$ cat src/rtl/ga_pkg.sv
// ga_pkg: CPU FSM state type, slot phase windows and range helper for the RAM access sequencer
package ga_pkg;
  typedef enum logic [2:0] {S_IDLE, S_PEND, S_ACCESS, S_REFRESH, S_DONE} cpu_state_e;
  localparam int CPU_SLOT_START_DEF = 8;
  localparam logic [3:0] VID_RAS_LO = 4'd1;
  localparam logic [3:0] VID_RAS_HI = 4'd6;
  localparam logic [3:0] VID_COL_LO = 4'd2;
  localparam logic [3:0] VID_COL_HI = 4'd6;
  localparam logic [3:0] VID_CAS_A_LO = 4'd2;
  localparam logic [3:0] VID_CAS_A_HI = 4'd3;
  localparam logic [3:0] VID_CAS_B_LO = 4'd5;
  localparam logic [3:0] VID_CAS_B_HI = 4'd6;
  localparam logic [3:0] VID_LAT_A = 4'd3;
  localparam logic [3:0] VID_LAT_B = 4'd6;
  localparam logic [3:0] CPU_RAS_LO = 4'd9;
  localparam logic [3:0] CPU_RAS_HI = 4'd14;
  localparam logic [3:0] REF_RAS_HI = 4'd12;
  localparam logic [3:0] CPU_COL_LO = 4'd10;
  localparam logic [3:0] CPU_COL_HI = 4'd14;
  localparam logic [3:0] CPU_CAS_LO = 4'd10;
  localparam logic [3:0] CPU_CAS_HI = 4'd13;
  localparam logic [3:0] WAIT_LAST = 4'd12;
  function automatic logic in_rng(input logic [3:0] p, input logic [3:0] lo, input logic [3:0] hi);
    return (p >= lo) && (p <= hi);
  endfunction
endpackage

$ cat src/rtl/slot_phase_counter.sv
// slot_phase_counter: free-running 16-phase slot counter with next-phase, wrap and CPU-slot-entry decodes
module slot_phase_counter import ga_pkg::*; #(
  parameter int CPU_SLOT_START = CPU_SLOT_START_DEF
) (
  input  logic       CLK_n,
  input  logic       RESET,
  output logic [3:0] phase,
  output logic [3:0] phase_nx,
  output logic       wrap,
  output logic       slot_go
);
  localparam logic [3:0] SLOT = 4'(CPU_SLOT_START);
  logic [3:0] phase_q, phase_d;
  // next phase; wraps naturally from 15 to 0
  always_comb phase_d = phase_q + 4'd1;
  // phase register, cleared by reset
  always_ff @(posedge CLK_n) phase_q <= RESET ? 4'd0 : phase_d;
  assign phase = phase_q;
  assign phase_nx = phase_d;
  assign wrap = phase_q == 4'd15;
  assign slot_go = phase_d == SLOT;
endmodule

$ cat src/rtl/ram_access_sequencer.sv
// ram_access_sequencer: DRAM slot sequencer sharing RAM between video fetch and Z80; WAIT_GEN_EN adds Z80 wait generation
module ram_access_sequencer import ga_pkg::*; #(
  parameter int CPU_SLOT_START = CPU_SLOT_START_DEF
) (
  input  logic       CLK_n,
  input  logic       RESET,
  input  logic       MREQ_n,
  input  logic       RFSH_n,
  input  logic       VID_EN,
  output logic [3:0] PHASE,
  output logic       RAS_n,
  output logic       CAS_n,
  output logic       MUX_COL,
  output logic       ADDR_SRC,
  output logic       VID_LATCH,
  output logic       CPU_READY
);
  logic [3:0] phase_nx;
  logic wrap, slot_go, cpu, acc;
  cpu_state_e state_q, state_d;
  logic rfsh_q, rfsh_d, vid_q, vid_d;
  logic ras_n_q, ras_n_d, cas_n_q, cas_n_d, mux_col_q, mux_col_d;
  logic addr_src_q, addr_src_d, vid_latch_q, vid_latch_d;
  slot_phase_counter #(.CPU_SLOT_START(CPU_SLOT_START)) u_phase (
    .CLK_n(CLK_n), .RESET(RESET), .phase(PHASE), .phase_nx(phase_nx), .wrap(wrap), .slot_go(slot_go)
  );
  // CPU request FSM and the video-enable latch taken at the end of each frame
  always_comb begin
    state_d = state_q;
    rfsh_d = rfsh_q;
    vid_d = wrap ? VID_EN : vid_q;
    case (state_q)
      S_IDLE: begin
        state_d = MREQ_n ? S_IDLE : S_PEND;
        rfsh_d = MREQ_n ? rfsh_q : !RFSH_n;
      end
      S_PEND: state_d = MREQ_n ? S_IDLE : slot_go ? (rfsh_q ? S_REFRESH : S_ACCESS) : S_PEND;
      S_ACCESS, S_REFRESH: state_d = wrap ? S_DONE : state_q;
      S_DONE: state_d = MREQ_n ? S_IDLE : S_DONE;
      default: state_d = S_IDLE;
    endcase
  end
  // strobes are decoded for the phase being entered so the registered outputs line up with PHASE
  always_comb begin
    cpu = (state_d == S_ACCESS) || (state_d == S_REFRESH);
    acc = state_d == S_ACCESS;
    ras_n_d = !((vid_q && in_rng(phase_nx, VID_RAS_LO, VID_RAS_HI)) ||
                (cpu && in_rng(phase_nx, CPU_RAS_LO, acc ? CPU_RAS_HI : REF_RAS_HI)));
    cas_n_d = !((vid_q && (in_rng(phase_nx, VID_CAS_A_LO, VID_CAS_A_HI) || in_rng(phase_nx, VID_CAS_B_LO, VID_CAS_B_HI))) ||
                (acc && in_rng(phase_nx, CPU_CAS_LO, CPU_CAS_HI)));
    mux_col_d = (vid_q && in_rng(phase_nx, VID_COL_LO, VID_COL_HI)) || (acc && in_rng(phase_nx, CPU_COL_LO, CPU_COL_HI));
    addr_src_d = cpu;
    vid_latch_d = vid_q && (phase_nx == VID_LAT_A || phase_nx == VID_LAT_B);
  end
  // state and output registers; reset aborts any access in progress
  always_ff @(posedge CLK_n) begin
    if (RESET) begin
      state_q <= S_IDLE;
      rfsh_q <= 1'b0;
      vid_q <= 1'b0;
      ras_n_q <= 1'b1;
      cas_n_q <= 1'b1;
      mux_col_q <= 1'b0;
      addr_src_q <= 1'b0;
      vid_latch_q <= 1'b0;
    end else begin
      state_q <= state_d;
      rfsh_q <= rfsh_d;
      vid_q <= vid_d;
      ras_n_q <= ras_n_d;
      cas_n_q <= cas_n_d;
      mux_col_q <= mux_col_d;
      addr_src_q <= addr_src_d;
      vid_latch_q <= vid_latch_d;
    end
  end
  assign RAS_n = ras_n_q;
  assign CAS_n = cas_n_q;
  assign MUX_COL = mux_col_q;
  assign ADDR_SRC = addr_src_q;
  assign VID_LATCH = vid_latch_q;
`ifdef WAIT_GEN_EN
  logic cpu_ready_q, cpu_ready_d;
  // hold the Z80 while pending and until the serving slot's strobes are nearly done
  always_comb cpu_ready_d = !((state_d == S_PEND) || (cpu && phase_nx <= WAIT_LAST));
  // wait output register
  always_ff @(posedge CLK_n) cpu_ready_q <= RESET ? 1'b1 : cpu_ready_d;
  assign CPU_READY = cpu_ready_q;
`else
  assign CPU_READY = 1'b1;
`endif
endmodule

$ cat config.mk
export PLATFORM = ihp-sg13g2
export DESIGN_NAME = ram_access_sequencer
export DESIGN_NICKNAME = d
export VERILOG_FILES = /design/src/rtl/ga_pkg.sv /design/src/rtl/slot_phase_counter.sv /design/src/rtl/ram_access_sequencer.sv
export SDC_FILE = /design/constraint.sdc
export NUM_CORES = 1
export LEC_CHECK = 0
export BUFFER_PORTS_ARGS = -buffer_cell sg13g2_buf_2
export CAP_MARGIN = 40
export CORE_AREA = 30 30 93 96
export DETAILED_ROUTE_END_ITERATION = 12
export DIE_AREA = 0 0 123 126
export PLACE_DENSITY = 0.49
export SLEW_MARGIN = 20
export SYNTH_ARGS = -nofsm -noshare
export SYNTH_HDL_FRONTEND = slang
export SYNTH_SLANG_ARGS = --single-unit
$ cat constraint.sdc
create_clock -name CLK_n -period 0.9 [get_ports CLK_n]
set_input_delay 0.09 -clock CLK_n [delete_from_list [all_inputs] [get_ports CLK_n]]
set_output_delay 0.09 -clock CLK_n [all_outputs]
set_load 0.01 [all_outputs]
Yosys cells after proc, flatten, opt, wreduce, memory -nomap -nowiden --
Index checks and enable logic that the tools add are counted. W data, S select, Z words.
Cells by class: $add $sub $neg 1, magnitude comparators 10, muxes and demuxes 8, eq/ne operators 10, reductions and logical operators 26, bitwise gates (word level) 1
Operator list (count):
- $logic_and A1 B1 Y1 | 14
- $eq A3 B2 Y1 const B | 4
- $pmux W3 S4 | 1
- $eq A4 B4 Y1 const B | 2
- $ge A4 B4 Y1 const B | 2
- $le A4 B4 Y1 const B | 2
- $logic_or A1 B1 Y1 | 6
- $mux W2 | 3
- $mux W3 | 2
- $add A4 B1 Y4 const B | 1
- $eq A4 B2 Y1 const B | 1
- $eq A4 B3 Y1 const B | 1
- $ge A4 B1 Y1 const B | 1
- $ge A4 B2 Y1 const B | 1
- $ge A4 B3 Y1 const B | 1
- $le A4 B2 Y1 const B | 1
- $le A4 B3 Y1 const B | 1
- $le A4 B4 Y1 | 1
- $eq A3 B1 Y1 const B | 1
- $eq A3 B3 Y1 const B | 1
- $logic_not A1 Y1 | 3
- $logic_not A3 Y1 | 1
- $mux W1 | 2
- $reduce_and A2 Y1 | 1
- other kinds (2) | 2
Storage, ports and cells: bits of input ports 5, output and inout port bits 10, register bits after elaboration 14, word-level logic and storage cells 65

Longest topological paths before layout --
Gate-level depths: netlist of the first run.
depth in word-level cells 12, gate-level depth with buffers 5, gate-level depth less buffers 4

By module --
Synthesis of the first run repeated with hierarchy kept, for this count alone.
Second synthesis, totals: cells, all modules 72, area total of the unflattened synthesis 1197.4 um^2
Modules (own cells, without submodules):
- ram_access_sequencer | cells each 54, sequential area each 440.9 um^2, instances 1, area each 874.4 um^2
- slot_phase_counter | cells each 18, sequential area each 196.0 um^2, instances 1, area each 323.0 um^2

Worst setup path before layout of the first run --
Ideal clock, no wire load.
kind register -> register, start point register u_phase.phase_q[0] (netlist: u_phase.phase[0]), end point register cas_n_q (netlist: CAS_n), library setup time 0.119 ns, period minus slack after synthesis 0.895 ns, data required time 0.781 ns, buffers on the path 1, data arrival time 0.776 ns, cell stages (with the launch flop) 6, setup slack 0.005 ns, path through dfrbpq_1 -> buf_8 -> nand3_1 -> nor4_2 -> a22oi_1 -> a21o_1
Between the ends: cells in the longest elaborated chain, start to end 9, elaborated cells between the ends (all ways) 22, those cells by class 1 x add/sub; 6 x order compare; 3 x eq/ne; 4 x mux; 8 x reduce/logical
RTL lines:
- from (decl) | line slot_phase_counter.sv:13 | logic [3:0] phase_q, phase_d;
- from (signal assigned) | line slot_phase_counter.sv:17 | always_ff @(posedge CLK_n) phase_q <= RESET ? 4'd0 : phase_d;
- $add A4 B1 Y4 | line slot_phase_counter.sv:15 | always_comb phase_d = phase_q + 4'd1;
- $eq A4 B4 Y1 | line slot_phase_counter.sv:21 | assign slot_go = phase_d == SLOT;
- $mux W2 (2 in a row) | line ram_access_sequencer.sv:37 | S_PEND: state_d = MREQ_n ? S_IDLE : slot_go ? (rfsh_q ? S_REFRESH : S_ACCESS) : S_PEND;
- $pmux W3 S4 | line ram_access_sequencer.sv:32 | case (state_q)
- $eq A3 B2 Y1 | line ram_access_sequencer.sv:46 | acc = state_d == S_ACCESS;
- $logic_and A1 B1 Y1 | line ram_access_sequencer.sv:50 | (acc && in_rng(phase_nx, CPU_CAS_LO, CPU_CAS_HI)));
- $logic_or A1 B1 Y1 * | line ram_access_sequencer.sv:49 | cas_n_d = !((vid_q && (in_rng(phase_nx, VID_CAS_A_LO, VID_CAS_A_HI) || in_rng(phase_nx, VID_CAS_B_LO, VID_CAS_ ...
- $logic_not A1 Y1 * | line ram_access_sequencer.sv:49
- to (signal assigned) | line ram_access_sequencer.sv:71 | cas_n_q <= cas_n_d;
- to (decl) | line ram_access_sequencer.sv:22 | logic ras_n_q, ras_n_d, cas_n_q, cas_n_d, mux_col_q, mux_col_d;
Every way passes the cells marked *; elsewhere a longest branch is shown, timed or not. A chain may end at the register's enable or synchronous reset.

Final worst setup path of the first run --
start point register u_phase.phase_q[2] (netlist: u_phase.phase[2]), end point register cas_n_q (netlist: CAS_n)
The elaborated chain is that of the path after synthesis.

==> results of run 1 <==
cell families (layout without fill, tap and decap cells):
group | Yosys count | in the layout | synth area share
AO/OA/AOI/OAI | 16 | 16 | 0.1191
AND/OR/NAND/NOR | 33 | 33 | 0.2411
XOR/XNOR | 3 | 3 | 0.03404
other | 1 | 14 | 0.005674
buffers and inverters | 10 | 37 | 0.1021
flip-flops | 13 | 13 | 0.4979
critical path, stage by stage, from the launching register on:
cell,delay [ns]
dfrbpq_1,0.23
nand3_1,0.09
buf_4,0.10
nor4_2,0.10
a22oi_1,0.12
a21o_1,0.12
worst max path at each step:
stage / startpoint / end / slack [ns] / depth (start not counted)
floorplan: u_phase.phase[0] / CAS_n / 0.005 / 5
global placement: u_phase.phase[1] / CAS_n / 0.01 / 4
detailed placement: u_phase.phase[1] / CAS_n / -0.02 / 4
CTS: u_phase.phase[1] / CAS_n / 0.01 / 4
global route: u_phase.phase[1] / CAS_n / -0.05 / 5
finish: u_phase.phase[2] / CAS_n / 0.03 / 5
cell usage after synthesis:
library cell / n
dfrbpq_1: 13
a21oi_1: 9
nor2_1: 7
nand2_1: 6
nor2b_1: 5
nor3_1: 5
buf_8: 4
inv_1: 4
o21ai_1: 4
a22oi_1: 2
buf_1: 2
nand2b_1: 2
nor4_1: 2
or4_1: 2
xor2_1: 2
a21o_1: 1
and4_1: 1
nand3_1: 1
nor4_2: 1
or2_1: 1
tiehi: 1
xnor2_1: 1
stage by stage:
stage / total power [mW] / TNS (ns) / utilization / setup WS, ns / hold WS (ns)
final: 1.064 / 0 / 0.3873 / 0.03095 / 0.07694
after global routing: 1.115 / -0.06141 / 0.3873 / -0.04577 / 0.06681
after CTS: 1.073 / 0 / 0.3810 / 0.01073 / 0.06372
after detailed placement: 0.8892 / -0.01994 / 0.3674 / -0.01994 / 0.2657
after global placement: 0.8884 / 0 / 0.3674 / 0.01035 / 0.2629
after floorplan: 0.8755 / 0 / - / 0.005189 / 0.1958
metal layers:
layer	wire length, um	track usage	vias up
Metal2	1266	0.05677	246
Metal3	979	0.03377	18
Metal4	81	0	0
Metal1	-	-	334
Metal5	0	0	-
state kept, by name, summed over array words and instances (netlist names):
| register | cells |
|---|---|
| MUX_COL | 1 |
| state_q | 2 |
| vid_q | 1 |
| rfsh_q | 1 |
| VID_LATCH | 1 |
| CAS_n | 1 |
| u_phase.phase | 4 |
| RAS_n | 1 |
| ADDR_SRC | 1 |
power groups by stage:
stage               Sequential, mW  Combinational, mW  Clock (mW)
finish                       0.794             0.0843       0.186
global placement             0.807             0.0809           0
floorplan                    0.805             0.0708           0
CTS                          0.791             0.0821       0.200
detailed placement           0.808             0.0809           0
global route                 0.792             0.0965       0.226
final cells by class:
cell class / instances / area [um2] / share of cell area
tie: 14 / 101.6 / 0.06542
inverter: 4 / 21.77 / 0.01402
timing repair buffer: 29 / 244.9 / 0.1577
clock buffer: 3 / 27.22 / 0.01752
clock inverter: 1 / 5.443 / 0.003505
sequential: 13 / 640.5 / 0.4124
multi-input combinational: 52 / 511.7 / 0.3294
what timing repair did:
action,CTS,global route
endpoints found under the hold margin,0,0
pin swaps,1,3
endpoints found under the setup margin,3,6
setup buffers,2,2
hold buffers,0,0
gates resized for setup,0,3
gates cloned,0,0
==> results.yml, run 1 <==
detailed_routing:
  viasPerCell: 5.155
  drt-initial-drc-count: 50
  vias: 598
  ant_nets: 0
  routedWlPerCell_um: 20.06
  first_pass_iters: 4
  drcViolationCount: 0
  totalWireLength_mm: 2.327
timing:
  hold_violations: 0
  drv_fanout: 0
  setup_violations: 0
  fin_crit_sh: 0.9656
  slew_viol_final: 0
  fin_crit_ns: 0.8691
  fmax_mhz: 1151
  max-slew-margin-rel: 0.9254
  worstMarginPinSlew_ns: 0.1870
  grt_setup_unrepaired: "yes"
  fin_skew_ns: 0.004255
finish:
  diodes: 0
  syn2layout_area_growth_pct: 21.42
  final_nets: 122
  final_common_cell: "buf_2"
  layout-drive-gt1-share: 0.1983
  mostFrequentLayoutCells: "18 x buf_2, 14 x tiehi, 13 x buf_1"
  fin_cells: 116
  n_fill_cell: 277
  final_area_um2: 1553
yosys:
  synth_cells: 76
  synth-seq-area-share: 0.4979
  post-synth-top-area-cell: "dfrbpq_1"
  ys_warn_count: 1
  synth_cell_types: 22
  netlist_area_um2: 1279
  ys_ff_latch: 13
  avgSynthCellArea_um2: 16.83
  yosysTopAreaCellShare: 0.4979
  yosys-top-cells-area: "dfrbpq_1 50%, buf_8 7.4%, a21oi_1 6.4%"
place:
  dp_hpwl_mm: 1.881
  dpl_cell_area_um2: 1473
  gp_congestion: 0.4817
  dp.cells: 108
  portBuffers: 13
power:
  p_switching_uw: 176.7
  pwr-share-seq: 0.746
  p_per_area_nw_per_um2: 685.2
  power_frac_comb: 0.079
  p_leak_nw: 155.1
  p_int_uw: 887.4
  p_clk_frac: 0.175
  irDropWorstVdd_mv: 4.989
  swShare: 0.1661
critical_path:
  cp.arrival_ns: 0.93
  rr_worst_depth: 5
  r2r_start: "u_phase.phase[2]"
  r2r_setup_slack_ns: 0.03
  path_class: "reg2reg"
  crit_path_max_fanout: 4
  r2r-end: "CAS_n"
  required_ns: 0.96
  endpoint_kind: "flip-flop"
  crit_path_start_kind: "flip-flop"
clock_network:
  cts_tree: "built"
  clockBufferDepth: 2
  h-tree-depth: 1
  cts_made_buffers: 3
  clk_pin_slew_ns: 0.08
  clock_latency_ns: 0.17
  cts_root_buf: "buf_2"
  cts.sink_count: 13
floorplan:
  tap-cell-count: 0
  dieArea_um2: 15500
  ios: 15
  num_rows: 17
  core_um2: 4010
  die_h_um: 126
  die_w_um: 123
  start_util: 0.3190
min_path:
  min_to: "vid_q"
  hold_start: "VID_EN"
  hold_class: "in2reg"
  whs_path_depth: 3
grt:
  antenna_found_initial: 0
  grt_pass1_wl_mm: 3.736
  grt_usage: 0.02191
  grt_pass1_vias: 604
  grt_max_degree: 9
  overflow: 0
flow_run:
  maxCapViolations: 0
status:
  status: "completed"
Power figures use the tool's default switching activity.
==> inputs of run 2 (changes only) <==
CTS_BUF_LIST = sg13g2_buf_4   (was not set)
==> run 2 against run 1 <==
  * Clock-buffer cell count unchanged
  * Flip-flop and latch count unchanged
  * Maximum frequency increased by 1.2%
==> results.yml, run 2 (same netlist as run 1, synthesis figures left out) <==
status:
  status: "completed"
detailed_routing:
  wl_metal3_um: 998
  first_pass_iters: 4
  vias: 587
  drcViolationCount: 0
  ant_nets: 0
  drt-initial-drc-count: 42
  metal2_length_mm: 1.244
  routedWlPerCell_um: 19.31
  viasPerCell: 4.975
  routed-wl-metal4_um: 35
  totalWireLength_mm: 2.278
critical_path:
  endpoint_kind: "flip-flop"
  rr_worst_depth: 5
  path_class: "reg2reg"
  r2r_start: "u_phase.phase[2]"
  critPathTopFamily: "simple AND/OR/NAND/NOR gates"
  crit_path_max_fanout: 4
  required_ns: 0.96
  critPathMaxStageDelay_ns: 0.22
  critPathSlowestCell: "dfrbpq_1"
  r2r_setup_slack_ns: 0.04
  cp.arrival_ns: 0.92
  crit_path_start_kind: "flip-flop"
  r2r-end: "state_q[0]"
  crit_buf_inv: 1
  path_cells: "nand3_1 > buf_1 > or4_1 > a22oi_1 > nor2_1"
grt:
  grt_pass1_vias: 604
  overflow: 0
  grt_max_degree: 9
  grt_pass1_wl_mm: 3.657
  grt_usage: 0.02126
  antenna_found_initial: 0
floorplan:
  core_um2: 4010
  num_rows: 17
  tap-cell-count: 0
  die_w_um: 123
  ios: 15
  dieArea_um2: 15500
  start_util: 0.3190
  die_h_um: 126
timing:
  fmax_mhz: 1165
  hold_violations: 0
  setup_violations: 0
  fin_crit_sh: 0.9541
  max-slew-margin-rel: 0.9256
  fin_crit_ns: 0.8587
  drv_fanout: 0
  worstMarginPinSlew_ns: 0.1864
  fin_skew_ns: 0.003598
  tns_ns: 0
  hold_slack_ns: 0.07857
  slew_viol_final: 0
finish:
  layout-drive-gt1-share: 0.1780
  syn2layout_area_growth_pct: 22.70
  final_common_cell: "buf_1"
  final_nets: 124
  mostFrequentLayoutCells: "16 x buf_1, 15 x buf_2, 14 x tiehi"
  largest_register_ff_count: 4
  diodes: 0
clock_network:
  cts_tree: "built"
  clk_pin_slew_ns: 0.05
  clock_latency_ns: 0.17
  cts_made_buffers: 3
  cts.sink_count: 13
  clockBufferDepth: 2
  cts_root_buf: "buf_4"
  cts_hold_buf: 0
  h-tree-depth: 1
power:
  p_total_mw: 1.135
  p_leak_nw: 155.2
  p_per_area_nw_per_um2: 723.1
  irDropWorstVdd_mv: 10.21
place:
  gp_congestion: 0.4817
  portBuffers: 13
  dp_hpwl_mm: 1.881
min_path:
  hold_start: "RESET"
  whs_path_depth: 2
  min_to: "rfsh_q"
  hold_class: "in2reg"
flow_run:
  maxCapViolations: 0
-- run 2: metrics by stage --
stage          setup slack (ns)    util  cell area [um2]  instances
2_1_floorplan          0.005189       -             1374         89
3_3_place_gp            0.01035  0.3674             1473        108
3_5_place_dp           -0.01994  0.3674             1473        108
4_1_cts                0.005610  0.3833             1537        114
5_1_grt                -0.01395  0.3914             1569        118
6_report                0.04128  0.3914             1569        118
-- run 2: cell type report --
class                   instances  area [um2]
clock inverters                 1       5.443
multi-input cells              52       504.4
tie cells                      14       101.6
clock buffers                   3       43.55
inverters                       4       21.77
flip-flops and latches         13       640.5
repair buffers                 31       252.2
fillers                       271        2440
-- run 2: routing by layer --
layer | vias to the layer above | GRT usage | part of all wire
Metal1 | 339 | - | -
Metal2 | 242 | 0.05348 | 0.55
Metal3 | 6 | 0.03399 | 0.44
Metal4 | 0 | 0 | 0.015
Metal5 | - | 0 | 0
-- run 2: how the worst max path moves through the flow --
stage	from	endpoint	slack, ns	cells after the start
floorplan	u_phase.phase[0]	CAS_n	0.005	5
global placement	u_phase.phase[1]	CAS_n	0.01	4
detailed placement	u_phase.phase[1]	CAS_n	-0.02	4
CTS	u_phase.phase[1]	CAS_n	0.006	4
global route	u_phase.phase[1]	state_q[0]	-0.01	5
finish	u_phase.phase[2]	state_q[0]	0.04	5
-- run 2: what timing repair did --
| action | 4_1_cts | 5_1_grt |
|---|---|---|
| pin swaps | 1 | 1 |
| resized for setup | 0 | 2 |
| gates cloned | 0 | 0 |
| endpoints found under the hold margin | 0 | 0 |
| setup endpoints to repair | 3 | 6 |
| setup buffers | 2 | 4 |
-- run 2: power by group --
| part | switching (mW) | internal (mW) |
|---|---|---|
| sequential | 0.0117 | 0.787 |
| combinational | 0.0503 | 0.0377 |
| clock | 0.122 | 0.126 |
| total | 0.184 | 0.951 |
==> inputs of run 3 (changes only) <==
PLACE_DENSITY = 0.54   (was 0.49)
RECOVER_POWER = 25   (was not set)
==> run 3 against run 2 <==
  * Clock skew increased by 0.0027 ns
  * Total power rose by 0.42%
  * Via count grew 6.1%
  * Register-to-register slack better by 0.03 ns
  * First-iteration DRC count rose by 74%
  * Highest routed layer unchanged
  * Clock-buffer cell count unchanged
  * Sequential power barely moved
  * Global-route usage hardly changed
  * Cell count shrank 0.85%
  * Non-clock buffer count down 1
  * Routed wire length increased by 5.8%
  * Largest power group unchanged
==> results.yml, run 3 (same netlist as run 1, synthesis figures left out) <==
clock_network:
  cts_made_buffers: 3
  clk_pin_slew_ns: 0.05
  cts_root_buf: "buf_4"
  clock_latency_ns: 0.18
  cts_hold_buf: 0
  clockBufferDepth: 2
  cts.sink_count: 13
  cts_tree: "built"
  h-tree-depth: 1
timing:
  hold_violations: 0
  max-slew-margin-rel: 0.9196
  worstMarginPinSlew_ns: 0.2016
  tns_ns: 0
  drv_fanout: 0
  slew_viol_final: 0
  fin_crit_ns: 0.8325
  fmax_mhz: 1201
  fin_skew_ns: 0.006340
  fin_crit_sh: 0.9250
  setup_violations: 0
  grt_setup_unrepaired: "no"
  hold_slack_ns: 0.08245
grt:
  overflow: 0
  grt_max_degree: 9
  grt_usage: 0.02171
  grt_pass1_wl_mm: 3.772
  antenna_found_initial: 0
  grt_pass1_vias: 610
place:
  portBuffers: 13
  dp_hpwl_mm: 1.874
  gp_congestion: 0.4874
power:
  irDropWorstVdd_mv: 5.365
  p_per_area_nw_per_um2: 717.8
  p_leak_nw: 152.2
  p_total_mw: 1.140
critical_path:
  cp.arrival_ns: 0.89
  path_class: "reg2reg"
  crit_path_max_fanout: 5
  endpoint_kind: "flip-flop"
  required_ns: 0.96
  crit_path_start_kind: "flip-flop"
floorplan:
  ios: 15
  die_h_um: 126
  die_w_um: 123
  dieArea_um2: 15500
  core_um2: 4010
  num_rows: 17
  start_util: 0.3190
  tap-cell-count: 0
detailed_routing:
  vias: 623
  viasPerCell: 5.325
  first_pass_iters: 4
  totalWireLength_mm: 2.410
  routedWlPerCell_um: 20.60
  ant_nets: 0
  drcViolationCount: 0
  drt-initial-drc-count: 73
finish:
  n_fill_cell: 281
  final_common_cell: "buf_1"
  final_nets: 123
  syn2layout_area_growth_pct: 24.11
  layout-drive-gt1-share: 0.1709
  diodes: 0
  mostFrequentLayoutCells: "18 x buf_1, 14 x tiehi, 11 x dfrbpq_1"
  largest_register_ff_count: 4
status:
  status: "completed"
flow_run:
  maxCapViolations: 0
min_path:
  hold_class: "in2reg"
## run 3: cell count changes in the layout (fill, tap and decap cells not counted), sizes merged
cell  before  now
buf       34   33
## run 3: layout make-up
type	count	area [um2]	share of cell area
clock inverters	1	5.443	0.003429
inverters	4	21.77	0.01371
multi-input cells	52	515.3	0.3246
tie cells	14	101.6	0.06400
clock buffers	3	43.55	0.02743
repair buffers	30	259.5	0.1634
flip-flops and latches	13	640.5	0.4034
## run 3: what timing repair did
item	4_1_cts	5_1_grt
setup endpoints to repair	3	5
pin swaps	1	0
gates cloned	0	0
hold endpoints to repair	0	0
resized for setup	0	5
setup buffers	1	3
## run 3: metrics by stage
stage / setup WS [ns] / instance area, um2 / util / std cells
after floorplan: 0.005189 / 1374 / - / 89
after global placement: 0.03843 / 1493 / 0.3724 / 109
after detailed placement: -0.02970 / 1493 / 0.3724 / 109
after CTS: 0.01215 / 1557 / 0.3882 / 114
after global routing: 0.004861 / 1588 / 0.3959 / 117
final: 0.06752 / 1588 / 0.3959 / 117
## run 3: path summary, 6_finish.rpt
check | from | slack (ns) | end | cells after the start
worst max-delay path | u_phase.phase[0] | 0.07 | CAS_n | 5
worst max register to register | u_phase.phase[0] | 0.07 | CAS_n | 5
worst min-delay path | VID_EN | 0.08 | vid_q | 3
worst min register to register | vid_q | 0.36 | vid_q | 2
## run 3: report_power, final
part	total (mW)	internal (mW)	switching, mW
clock	0.250	0.126	0.123
combinational	0.0920	0.0393	0.0526
sequential	0.798	0.787	0.0110
total	1.14	0.952	0.187
## run 3: layer usage
layer / track usage / wire (um)
Metal2: 0.05468 / 1341
Metal3: 0.03467 / 1024
Metal4: 0 / 45
Metal5: 0 / 0
## run 3: critical path, stage by stage (launching register included)
cell and delay (ns):
dfrbpq_2 0.21, buf_1 0.09, a21oi_1 0.09, nor2b_1 0.05
or4_1 0.18, a21o_1 0.11
